--- src/rtl/control_unit_pkg.sv ---
// Shared encodings for the RISCBlade multicycle controller: FSM states,
// opcode class constants, datapath select encodings and the control bundle.
`timescale 1ns/1ps
package control_unit_pkg;

    typedef enum logic [3:0] {
        FETCH    = 4'd0,
        DECODE   = 4'd1,
        RTYPE_EX = 4'd2,
        RTYPE_WB = 4'd3,
        MEMADR   = 4'd4,
        ADDI_WB  = 4'd5,
        MEMREAD  = 4'd6,
        MEM_WB   = 4'd7,
        MEMWRITE = 4'd8,
        BRANCH   = 4'd9,
        JAL_JUMP = 4'd10,
        JAL_LINK = 4'd11
    } state_t;

    // Instruction class, taken from op[2:0]; op[3] picks the variant.
    localparam logic [2:0] OP_R    = 3'b000;
    localparam logic [2:0] OP_IMEM = 3'b001;
    localparam logic [2:0] OP_SW   = 3'b010;
    localparam logic [2:0] OP_BR   = 3'b011;
    localparam logic [2:0] OP_JAL  = 3'b100;

    localparam logic [1:0] SRCB_REGB   = 2'b00;
    localparam logic [1:0] SRCB_TWO    = 2'b01;
    localparam logic [1:0] SRCB_IMM    = 2'b10;
    localparam logic [1:0] SRCB_IMM_SH = 2'b11;

    localparam logic ALU_ADD = 1'b0;
    localparam logic ALU_SUB = 1'b1;

    localparam logic SRCA_PC     = 1'b0;
    localparam logic SRCA_REG    = 1'b1;
    localparam logic IORD_PC     = 1'b0;
    localparam logic IORD_ALU    = 1'b1;
    localparam logic REGSEL_ALU  = 1'b0;
    localparam logic REGSEL_MEM  = 1'b1;

    typedef struct packed {
        logic       branch_out;
        logic       pc_reset;
        logic       iord;
        logic       mem_write;
        logic       ir_en;
        logic       reg_data_sel;
        logic       reg_write;
        logic       srca;
        logic [1:0] srcb;
        logic       alu_op;
    } ctrl_t;

endpackage

--- src/rtl/control_unit.sv ---
// Multicycle FSM controller: sequences fetch/decode/execute/memory/writeback
// and decodes the current state into the datapath's selects and enables.
`timescale 1ns/1ps
module control_unit
    import control_unit_pkg::*;
(
    input  logic       CLK,
    input  logic       reset,
    input  logic [3:0] op,
    output logic       BranchOut,
    output logic       PCReset,
    output logic       IorD,
    output logic       MemWrite,
    output logic       IR_EN,
    output logic       RegDataSel,
    output logic       RegWrite,
    output logic       SRCA,
    output logic [1:0] SRCB,
    output logic       ALUOp
);

    state_t state_q;
    state_t state_d;
    ctrl_t  ctrl;

    // NOTE: sequential state uses non-blocking assignment; reset is async so
    // an abort takes effect without waiting for a clock edge.
    always_ff @(posedge CLK or posedge reset) begin
        if (reset) begin
            state_q <= FETCH;
        end else begin
            state_q <= state_d;
        end
    end

    always_comb begin
        // NOTE: default assignment first so no path leaves state_d unassigned (no latch).
        state_d = FETCH;
        case (state_q)
            FETCH:    state_d = DECODE;
            DECODE: begin
                case (op[2:0])
                    OP_R:            state_d = RTYPE_EX;
                    OP_IMEM, OP_SW:  state_d = MEMADR;
                    OP_BR:           state_d = BRANCH;
                    OP_JAL:          state_d = JAL_JUMP;
                    default:         state_d = FETCH;
                endcase
            end
            RTYPE_EX: state_d = RTYPE_WB;
            MEMADR: begin
                if (op[2:0] == OP_SW) begin
                    state_d = MEMWRITE;
                end else if (op[3]) begin
                    state_d = MEMREAD;
                end else begin
                    state_d = ADDI_WB;
                end
            end
            MEMREAD:  state_d = MEM_WB;
            JAL_JUMP: state_d = JAL_LINK;
            default:  state_d = FETCH;
        endcase
    end

    // While reset is high only PCReset is driven, so no write enable can leak.
    always_comb begin
        ctrl = '0;
        if (reset) begin
            ctrl.pc_reset = 1'b1;
        end else begin
            case (state_q)
                FETCH: begin
                    ctrl.ir_en  = 1'b1;
                    ctrl.iord   = IORD_PC;
                    ctrl.srca   = SRCA_PC;
                    ctrl.srcb   = SRCB_TWO;
                    ctrl.alu_op = ALU_ADD;
                end
                DECODE: begin
                    ctrl.srca   = SRCA_PC;
                    ctrl.srcb   = SRCB_IMM_SH;
                    ctrl.alu_op = ALU_ADD;
                end
                RTYPE_EX: begin
                    ctrl.srca   = SRCA_REG;
                    ctrl.srcb   = SRCB_REGB;
                    ctrl.alu_op = op[3];
                end
                RTYPE_WB, ADDI_WB, JAL_LINK: begin
                    ctrl.reg_write    = 1'b1;
                    ctrl.reg_data_sel = REGSEL_ALU;
                end
                MEMADR: begin
                    ctrl.srca   = SRCA_REG;
                    ctrl.srcb   = SRCB_IMM;
                    ctrl.alu_op = ALU_ADD;
                end
                MEMREAD: begin
                    ctrl.iord = IORD_ALU;
                end
                MEM_WB: begin
                    ctrl.reg_write    = 1'b1;
                    ctrl.reg_data_sel = REGSEL_MEM;
                end
                MEMWRITE: begin
                    ctrl.iord      = IORD_ALU;
                    ctrl.mem_write = 1'b1;
                end
                BRANCH: begin
                    ctrl.srca       = SRCA_REG;
                    ctrl.srcb       = SRCB_REGB;
                    ctrl.alu_op     = ALU_SUB;
                    ctrl.branch_out = 1'b1;
                end
                JAL_JUMP: begin
                    // B reads r0, so ALUOut captures the return address.
                    ctrl.branch_out = 1'b1;
                    ctrl.srca       = SRCA_PC;
                    ctrl.srcb       = SRCB_REGB;
                    ctrl.alu_op     = ALU_ADD;
                end
                default: ctrl = '0;
            endcase
        end
    end

    assign BranchOut  = ctrl.branch_out;
    assign PCReset    = ctrl.pc_reset;
    assign IorD       = ctrl.iord;
    assign MemWrite   = ctrl.mem_write;
    assign IR_EN      = ctrl.ir_en;
    assign RegDataSel = ctrl.reg_data_sel;
    assign RegWrite   = ctrl.reg_write;
    assign SRCA       = ctrl.srca;
    assign SRCB       = ctrl.srcb;
    assign ALUOp      = ctrl.alu_op;

endmodule

--- config.mk ---
export PLATFORM = asap7
export DESIGN_NAME = control_unit
export DESIGN_NICKNAME = d
export VERILOG_FILES = /design/src/rtl/control_unit_pkg.sv /design/src/rtl/control_unit.sv
export SDC_FILE = /design/constraint.sdc
export NUM_CORES = 1
export LEC_CHECK = 0
export BUFFER_PORTS_ARGS = -buffer_cell BUFx2_ASAP7_75t_R
export CAP_MARGIN = 20
export CORE_AREA = 1 1 5.1 5.3
export CORNER = BC
export DETAILED_ROUTE_END_ITERATION = 8
export DIE_AREA = 0 0 6.1 6.3
export GPL_TIMING_DRIVEN = 1
export PLACE_DENSITY = 0.7
export SLEW_MARGIN = 40
export SYNTH_ARGS = -nofsm -noshare
export SYNTH_HDL_FRONTEND = slang
export SYNTH_SLANG_ARGS = --single-unit
--- constraint.sdc ---
# times in ps, capacitances in fF
create_clock -name CLK -period 160 [get_ports CLK]
set_input_delay 8 -clock CLK [delete_from_list [all_inputs] [get_ports CLK]]
set_output_delay 8 -clock CLK [all_outputs]
set_load 2 [all_outputs]
==> run_results.csv, run 1 <==
group,metric,value,unit
run_status,status,"finished with violations",
run_status,violations,"negative setup slack",
route,dr.pass1.iters,2,
yosys,ys_types,29,
min_path,hold_class,"in2reg",
floorplan,start_util,43.11,%
critical_path,crit_path_frequent_cell,"BUFx6f",
min_path,hold_depth,2,
floorplan,dieArea,38.43,um^2
finish,regMostFlops,"state_q",
floorplan,rows,15,
route,wl_per_cell,1.331,um
cts,clock_latency,26,ps
critical_path,r2r_slack,1,ps
route,vias_per_cell,5.823,
cts,cts.sinks,4,
finish,antenna_cells,0,
sta,fin_crit_sh,105.7,%
route,wl_m4,16,um
finish,seq_area,1.516,um^2
critical_path,crit_path_start_kind,"register",
floorplan,fp.dieH,6.300,um
sta,tightest_slew,23.68,ps
global_routing,grt_usage,5.542,%
yosys,syn_area,7.071,um^2
route,dr_wl_m3,86,um
critical_path,cp_top_family,"buffers and inverters",
finish,largest_reg_flops,4,
critical_path,arrival,161,ps
cts,tritoncts,"built",
critical_path,cpPeakStageDelay,44,ps
finish,area_delta_synth_final,55.26,%
yosys,synth.avg_cell_area,0.1122,um^2
cts,clockBufferDepth,2,
sta,fmax,5911,MHz
pwr,power,0.0005249,W
route,routed_wl,165,um
floorplan,core,16.40,um^2
critical_path,endpoint_kind,"output port",
critical_path,path_buf_inv,5,
pwr,p_per_area,47810,nW/um^2
critical_path,r2r_start,"state_q[3]$_DFF_PP0_",
sta,skew,1.044,ps
cts,clockRootBuffer,"BUFx2",
route,drt.antenna.violating_nets,0,
min_path,holdPathEnd,"state_q[1]$_DFF_PP0_",
global_routing,grt_max_degree,15,
finish,reg_top3,"state_q x4",
pwr,leakagePower,7.631,nW
sta,finalHoldViolations,0,
critical_path,crit_chain,"BUFx6f > INVx2 > BUFx6f > OR5x1 > INVx1 > BUFx3",
floorplan,die_x,6.100,um
place,port_buffers,16,
cts,cts_made_buffers,3,
yosys,synth_cells,63,
critical_path,critPathKind,"reg2out",
sta,setup_ws,-9.176,ps
cts,htreeDepth,1,
floorplan,io_pins,17,
yosys,ys_seq_area_share,21.44,%
sta,period_needed,169.2,ps
route,drt_iter0_drc,8,
global_routing,overflow,0,
place,dp_hpwl,118.8,um
finish,utilization,66.93,%
route,drcViolationCount,0,
sta,relSlewSlack,92.60,%
yosys,yosys_warnings,1,
route,num_vias,722,
run,cap_violations,0,
route,m2Wirelength,54,um
critical_path,reg2reg_to,"state_q[0]$_DFF_PP0_",
critical_path,path_max_fanout,5,
sta,slew_viol_final,0,
critical_path,ff2ff_path_depth,6,
yosys,synth_seq_cells,4,
global_routing,grt_pass1_wl,270,um
min_path,holdCritStartpoint,"op[3]",
sta,finalSetupViolations,6,
finish,final_nets,102,
finish,drive_gt1_share,56.38,%
sta,rsz0062_at_grt,"yes",
global_routing,grt_pass1_vias,664,
pwr,max-vdd-ir-drop,0.01178,V
place,routabilityCongestion,0.4825,
finish,nFillCells,91,
critical_path,slowest_stage,"DFFASRHQNx1",
cts,path_clk_slew,8,ps
finish,multi_input_area,4.724,um^2
critical_path,critPathRequiredTime,152,ps
through the flow:
step	hold slack [ps]	TNS (ps)	cells	setup WS [ps]	cell area, um^2
CTS	3.308	-37.56	122	-8.107	10.66
global route	3.862	-74.96	124	-13.01	10.98
finish	4.238	-40.05	124	-9.176	10.98
detailed placement	30.48	0	113	6.901	9.462
floorplan	5.380	0	66	14.78	7.203
global placement	30.32	0	113	9.112	9.462
synthesized netlist by cell type, drive strengths merged:
cell / number / share of area, %
AOI21: 1 / 1.6
AND2: 4 / 4.9
AND3: 7 / 8.7
OA33: 1 / 2.1
XOR2: 1 / 2.3
INV: 9 / 6.0
BUF: 5 / 7.6
AO32: 1 / 1.6
AND5: 2 / 3.3
AO221: 1 / 2.1
OA21: 3 / 4.3
OAI21: 1 / 1.6
AO21: 5 / 6.2
OR3: 3 / 4.1
AO33: 1 / 2.1
OR2: 1 / 1.2
AO222: 1 / 2.5
TIEHI: 1 / 0.62
DFFASRHQN: 4 / 21
NAND2: 2 / 3.3
NOR2: 5 / 6.2
AND4: 3 / 4.5
OR5: 1 / 1.6
layout by cell type, fill, tap and decap left out, types with 4 or more instances in the layout:
cell / synthesis / layout
DFFASRHQNx1: 4 / 4
AO21x1: 5 / 5
TIEHIx1: 1 / 4
INVx1: 8 / 7
BUFx6f: 2 / 9
BUFx3: 2 / 11
NOR2x1: 5 / 4
AND3x1: 7 / 7
BUFx2: 1 / 13
final cells by class:
cell class / count / share of cell area (%)
multi-input combinational: 44 / 43.03
timing repair buffer: 30 / 27.36
sequential: 4 / 13.81
tap: 30 / 7.968
inverter: 9 / 4.250
clock buffer: 3 / 1.992
tie: 4 / 1.594
worst max path at each step:
stage / cells after the start / start / slack, ps / end
floorplan: 4 / state_q[0]$_DFF_PP0_ / 15 / state_q[2]$_DFF_PP0_
finish: 6 / state_q[3]$_DFF_PP0_ / -9 / RegDataSel
CTS: 6 / state_q[1]$_DFF_PP0_ / -8 / ALUOp
global placement: 5 / state_q[0]$_DFF_PP0_ / 9 / state_q[2]$_DFF_PP0_
detailed placement: 5 / state_q[0]$_DFF_PP0_ / 7 / state_q[2]$_DFF_PP0_
global route: 6 / state_q[3]$_DFF_PP0_ / -13 / RegDataSel
report_power, final:
part | switching [W] | internal, W
Clock | 0.0000158 | 0.0000247
Combinational | 0.000194 | 0.000225
Sequential | 0.0000101 | 0.0000557
Total | 0.000220 | 0.000305
layer usage:
| layer | share of wire [%] | GRT usage, % |
|---|---|---|
| M2 | 33 | 10.56 |
| M3 | 52 | 11.15 |
| M4 | 9.7 | 2.867 |
| M5 | 4.8 | 2.503 |
| M6 | 0 | 0 |
| M7 | 0 | 0 |
repair_timing:
item	4_1_cts	5_1_grt
setup endpoints to repair	6	8
pin swaps	0	10
setup buffers	5	1
gates resized for setup	13	6
hold buffers	0	0
cloned	1	1
cells by family after synthesis:
group                     after synthesis  share of synthesized area, %
AOI/OAI and AO/OA                      15                         24.12
and+or+nand+nor                        28                         37.94
buffers and inverters                  14                         13.61
other                                   1                        0.6186
xor gates and xnor gates                1                         2.268
DFF                                     4                         21.44
No activity file was read; power rests on OpenSTA's default activity.
==> inputs of run 2 (changes only) <==
--- a/config.mk
+++ b/config.mk
@@ -12,6 +12,7 @@
 export DETAILED_ROUTE_END_ITERATION = 8
 export DIE_AREA = 0 0 6.1 6.3
 export GPL_TIMING_DRIVEN = 1
+export MAX_ROUTING_LAYER = M5
 export PLACE_DENSITY = 0.7
 export SLEW_MARGIN = 40
 export SYNTH_ARGS = -nofsm -noshare
==> run 2 against run 1 <==
The run still ends with negative setup slack unresolved. Register-to-register slack about the same. Sequential share of layout area decreased by 0.23 points. Maximum frequency rose by 2.0%. Largest power group unchanged. Highest routed layer unchanged.
==> run_results.csv, run 2 (synthesis results as in run 1) <==
group,metric,value,unit
sta,finalHoldViolations,0,
critical_path,cp_top_family,"flip-flops",
critical_path,slowest_stage,"DFFASRHQNx1",
sta,setup_ws,-5.875,ps
cts,tritoncts,"built",
sta,fmax,6029,MHz
floorplan,die_x,6.100,um
cts,clockRootBuffer,"BUFx2",
finish,drive_gt1_share,58.76,%
finish,final_area,11.17,um^2
run_status,violations,"negative setup slack",
critical_path,endpoint_kind,"output port",
sta,rsz0062_at_grt,"yes",
finish,utilization,68.09,%
cts,cts.sinks,4,
global_routing,overflow,0,
finish,antenna_cells,0,
pwr,power,0.0005545,W
global_routing,grt_max_degree,10,
floorplan,dieArea,38.43,um^2
critical_path,crit_path_start_kind,"register",
cts,path_clk_slew,7,ps
floorplan,start_util,43.11,%
pwr,p_per_area,49650,nW/um^2
pwr,leakagePower,7.725,nW
route,drcViolationCount,0,
route,dr.pass1.iters,2,
place,dp_slack,6.748,ps
sta,period_needed,165.9,ps
global_routing,grt_pass1_wl,295,um
critical_path,arrival,158,ps
floorplan,io_pins,17,
min_path,hold_class,"in2reg",
sta,skew,0.9426,ps
sta,tightest_slew,25.07,ps
route,drt.antenna.violating_nets,0,
finish,largest_reg_flops,4,
global_routing,grt_usage,7.638,%
finish,reg_top3,"state_q x4",
sta,finalSetupViolations,8,
finish,nFillCells,102,
place,place_area,9.462,um^2
cts,htreeDepth,1,
sta,fin_crit_sh,103.7,%
critical_path,path_max_fanout,7,
cts,clock_latency,25,ps
route,routed_wl,178,um
sta,relSlewSlack,92.16,%
critical_path,path_buf_inv,3,
finish,area_delta_synth_final,57.95,%
floorplan,core,16.40,um^2
floorplan,fp.dieH,6.300,um
cts,cts_made_buffers,3,
cts,clockBufferDepth,2,
sta,slew_viol_final,0,
run,cap_violations,0,
place,dp_hpwl,116.5,um
sta,tns,-32.79,ps
route,vias_per_cell,5.787,
finish,most-common-layout-cells,"17 x BUFx3, 11 x BUFx2, 8 x BUFx6f",
run_status,status,"finished with violations",
critical_path,cpPeakStageDelay,41,ps
place,routabilityCongestion,0.5293,
finish,regMostFlops,"state_q",
critical_path,crit_chain,"BUFx6f > INVx4 > AND4x1 > AO21x1 > AND3x1 > BUFx3",
global_routing,grt_pass1_vias,713,
route,wl_per_cell,1.402,um
critical_path,critPathRequiredTime,152,ps
critical_path,r2r_slack,2,ps
route,num_vias,735,
place,port_buffers,16,
route,drt_iter0_drc,10,
cts,holdBufCountCts,0,
finish,final_nets,105,
pwr,max-vdd-ir-drop,0.01258,V
finish,final_common_cell,"BUFx3",
floorplan,rows,15,
critical_path,critPathKind,"reg2out",
==> run 2: changes by cell type in the layout (fill, tap and decap cells not counted) <==
cell and delta:
AND2x4 -1, BUFx6f -1, BUFx2 -2, BUFx3 +6, INVx1 -1, INVx4 +1, AND2x2 +1, INVx5 -1
INVx3 +1
==> run 2: where the power goes <==
group          switching [W]  internal, W  leakage [nW]
registers          0.0000112    0.0000557         0.434
logic               0.000202     0.000245          7.16
clock network      0.0000154    0.0000247         0.130
total               0.000229     0.000326          7.73
==> run 2: metal layers <==
metal | GRT usage (%) | wire (um) | up-vias
M7 | - | 0 | -
M4 | 1.835 | 17 | 10
M2 | 12.02 | 59 | 374
M6 | - | 0 | 0
M3 | 12.21 | 94 | 60
M1 | - | - | 291
M5 | 2.394 | 7 | 0
==> run 2: final timing paths <==
path / start / end / cells after the start
min reg2reg: state_q[1]$_DFF_PP0_ / state_q[2]$_DFF_PP0_ / 3
max: state_q[1]$_DFF_PP0_ / ALUOp / 6
max in group asynchronous: reset / state_q[2]$_DFF_PP0_ / 3
min: op[2] / state_q[2]$_DFF_PP0_ / 3
min in group asynchronous: reset / state_q[0]$_DFF_PP0_ / 3
max reg2reg: state_q[2]$_DFF_PP0_ / state_q[0]$_DFF_PP0_ / 5
==> run 2: through the flow <==
| stage | hold WS, ps | cells |
|---|---|---|
| 6_report | 3.949 | 127 |
| 5_1_grt | 4.228 | 127 |
| 2_1_floorplan | 5.380 | 66 |
| 3_3_place_gp | 30.35 | 113 |
| 3_5_place_dp | 30.57 | 113 |
| 4_1_cts | 3.775 | 125 |
==> run 2: timing repair <==
action	4_1_cts	5_1_grt
gates cloned	1	1
endpoints found under the setup margin	6	9
setup buffers	8	1
pin swaps	6	7
gates resized for setup	14	5
==> run 2: worst reg2reg max path, stage delays in order (launching register included) <==
cell         delay, ps
DFFASRHQNx1         45
BUFx3               19
BUFx3               15
AND4x2              29
AND3x1              20
AO221x1             16
==> run 2: final cells by class <==
cell class,instances,area (um^2),area share (%)
Clock buffer,3,0.2187,1.958
Inverter,9,0.4811,4.308
Multi-Input combinational cell,44,4.666,41.78
Sequential cell,4,1.516,13.58
Tap cell,30,0.8748,7.833
Tie cell,4,0.1750,1.567
Timing Repair Buffer,33,3.237,28.98
==> inputs of run 3 (changes only) <==
==> constraint.sdc (replaced) <==
# times in ps, capacitances in fF
create_clock -name CLK -period 160 [get_ports CLK]
set_input_delay 8 -clock CLK [delete_from_list [all_inputs] [get_ports CLK]]
set_output_delay 8 -clock CLK [all_outputs]
set_load 10 [all_outputs]
==> run 3 against run 2 <==
The flow still finishes with violations (negative setup slack). Worst setup slack worse by 10 ps. Clock skew is 0.10 ps higher. Final cell count down 1.6%. Critical endpoint unchanged. Largest cell class unchanged. Largest power group unchanged. Highest routed layer unchanged.
==> run_results.csv, run 3 (synthesis results as in run 1) <==
group,metric,value,unit
run_status,status,"finished with violations",
run_status,violations,"negative setup slack",
cts,tritoncts,"built",
place,dp_hpwl,118.8,um
floorplan,core,16.40,um^2
finish,drive_gt1_share,58.95,%
critical_path,critPathRequiredTime,152,ps
floorplan,start_util,43.11,%
min_path,hold_class,"in2async",
cts,htreeDepth,1,
critical_path,path_buf_inv,3,
floorplan,dieArea,38.43,um^2
route,num_vias,729,
sta,relSlewSlack,89.20,%
route,dr.max_layer_used,"M5",
route,drt.antenna.violating_nets,0,
global_routing,grt_max_degree,15,
pwr,leakagePower,8.033,nW
cts,clockRootBuffer,"BUFx2",
floorplan,fp.dieH,6.300,um
finish,largest_reg_flops,4,
route,m2Wirelength,56,um
cts,clock_latency,25,ps
place,dp_slack,-0.7921,ps
pwr,max-vdd-ir-drop,0.01182,V
critical_path,slowest_stage,"DFFASRHQNx1",
critical_path,cpPeakStageDelay,41,ps
sta,skew,1.047,ps
sta,rsz0062_at_grt,"yes",
sta,slew_viol_final,0,
sta,finalHoldViolations,0,
global_routing,grt_pass1_vias,675,
critical_path,crit_chain,"BUFx3 > INVx3 > AND4x1 > AO21x1 > AND3x2 > BUFx6f",
sta,tightest_slew,34.57,ps
finish,area_delta_synth_final,59.59,%
finish,final_common_cell,"BUFx6f",
floorplan,io_pins,17,
route,vias_per_cell,5.832,
critical_path,arrival,168,ps
route,drt_iter0_drc,26,
critical_path,cp_top_family,"buffers and inverters",
place,port_buffers,16,
route,dr_wl_m3,93,um
route,drcViolationCount,0,
global_routing,grt_usage,7.091,%
cts,cts.sinks,4,
sta,period_needed,176.1,ps
critical_path,critPathKind,"reg2out",
finish,antenna_cells,0,
sta,setup_ws,-16.14,ps
cts,cts_made_buffers,3,
sta,fmax,5677,MHz
finish,regMostFlops,"state_q",
floorplan,die_x,6.100,um
critical_path,crit_path_start_kind,"register",
critical_path,path_max_fanout,5,
finish,reg_top3,"state_q x4",
sta,tns,-90.42,ps
sta,holdWs,4.230,ps
sta,finalSetupViolations,11,
place,routabilityCongestion,0.5302,
route,wl_m4,16,um
run,cap_violations,0,
route,dr.pass1.iters,2,
global_routing,grt_pass1_wl,273,um
route,wl_per_cell,1.408,um
finish,nFillCells,99,
global_routing,overflow,0,
sta,fin_crit_sh,110.1,%
pwr,p_per_area,53940,nW/um^2
finish,final_nets,103,
critical_path,endpoint_kind,"output port",
finish,most-common-layout-cells,"13 x BUFx6f, 11 x BUFx3, 10 x BUFx2",
cts,path_clk_slew,7,ps
floorplan,rows,15,
route,routed_wl,176,um
cts,clockBufferDepth,2,
-- run 3: routing by layer --
layer | vias up | track usage (%)
M1 | 287 | -
M2 | 384 | 11.43
M3 | 48 | 10.58
M4 | 10 | 1.261
M5 | 0 | 3.373
M6 | 0 | -
M7 | - | -
-- run 3: area by class of cell --
class	instances	area, um^2	share of cell area (%)
clock buffers	3	0.2187	1.938
inverters	9	0.4374	3.876
multi-input cells	44	4.695	41.60
flip-flops and latches	4	1.516	13.44
well taps	30	0.8748	7.752
tie cells	4	0.1750	1.550
repair buffers	31	3.368	29.85
-- run 3: worst min-delay path, cell delays in order --
cell	delay (ps)
BUFx2	14
INVx1	8
BUFx3	17
-- run 3: power breakdown --
part	internal [W]	total [W]	switching, W
Sequential	0.0000557	0.0000643	0.00000857
Clock	0.0000246	0.0000390	0.0000143
Combinational	0.000240	0.000505	0.000266
-- run 3: timing repair --
action,in CTS,in global routing
hold buffers,0,0
endpoints found under the setup margin,10,13
pin swaps,4,4
gates cloned,1,0
gates resized for setup,23,9
setup buffers,6,3
-- run 3: stage by stage --
step	std cells	util, %	instance area, um^2	power (W)
detailed placement	113	57.87	9.492	0.0004739
global route	125	68.80	11.28	0.0006209
CTS	123	66.31	10.88	0.0005767
finish	125	68.80	11.28	0.0006087
global placement	113	57.87	9.492	0.0004722
floorplan	66	-	7.232	0.0004064
-- run 3: worst paths after layout --
kind                            cells past startpoint                 start              endpoint  slack (ps)
worst min register to register                      3  state_q[2]$_DFF_PP0_  state_q[2]$_DFF_PP0_          67
max in group asynchronous                           3                 reset  state_q[2]$_DFF_PP0_         141
worst min-delay path                                3                 reset  state_q[1]$_DFF_PP0_           4
worst max register to register                      7  state_q[1]$_DFF_PP0_  state_q[2]$_DFF_PP0_         -11
min in group CLK                                    2                 op[3]  state_q[1]$_DFF_PP0_           5
worst max-delay path                                6  state_q[1]$_DFF_PP0_                 ALUOp         -16
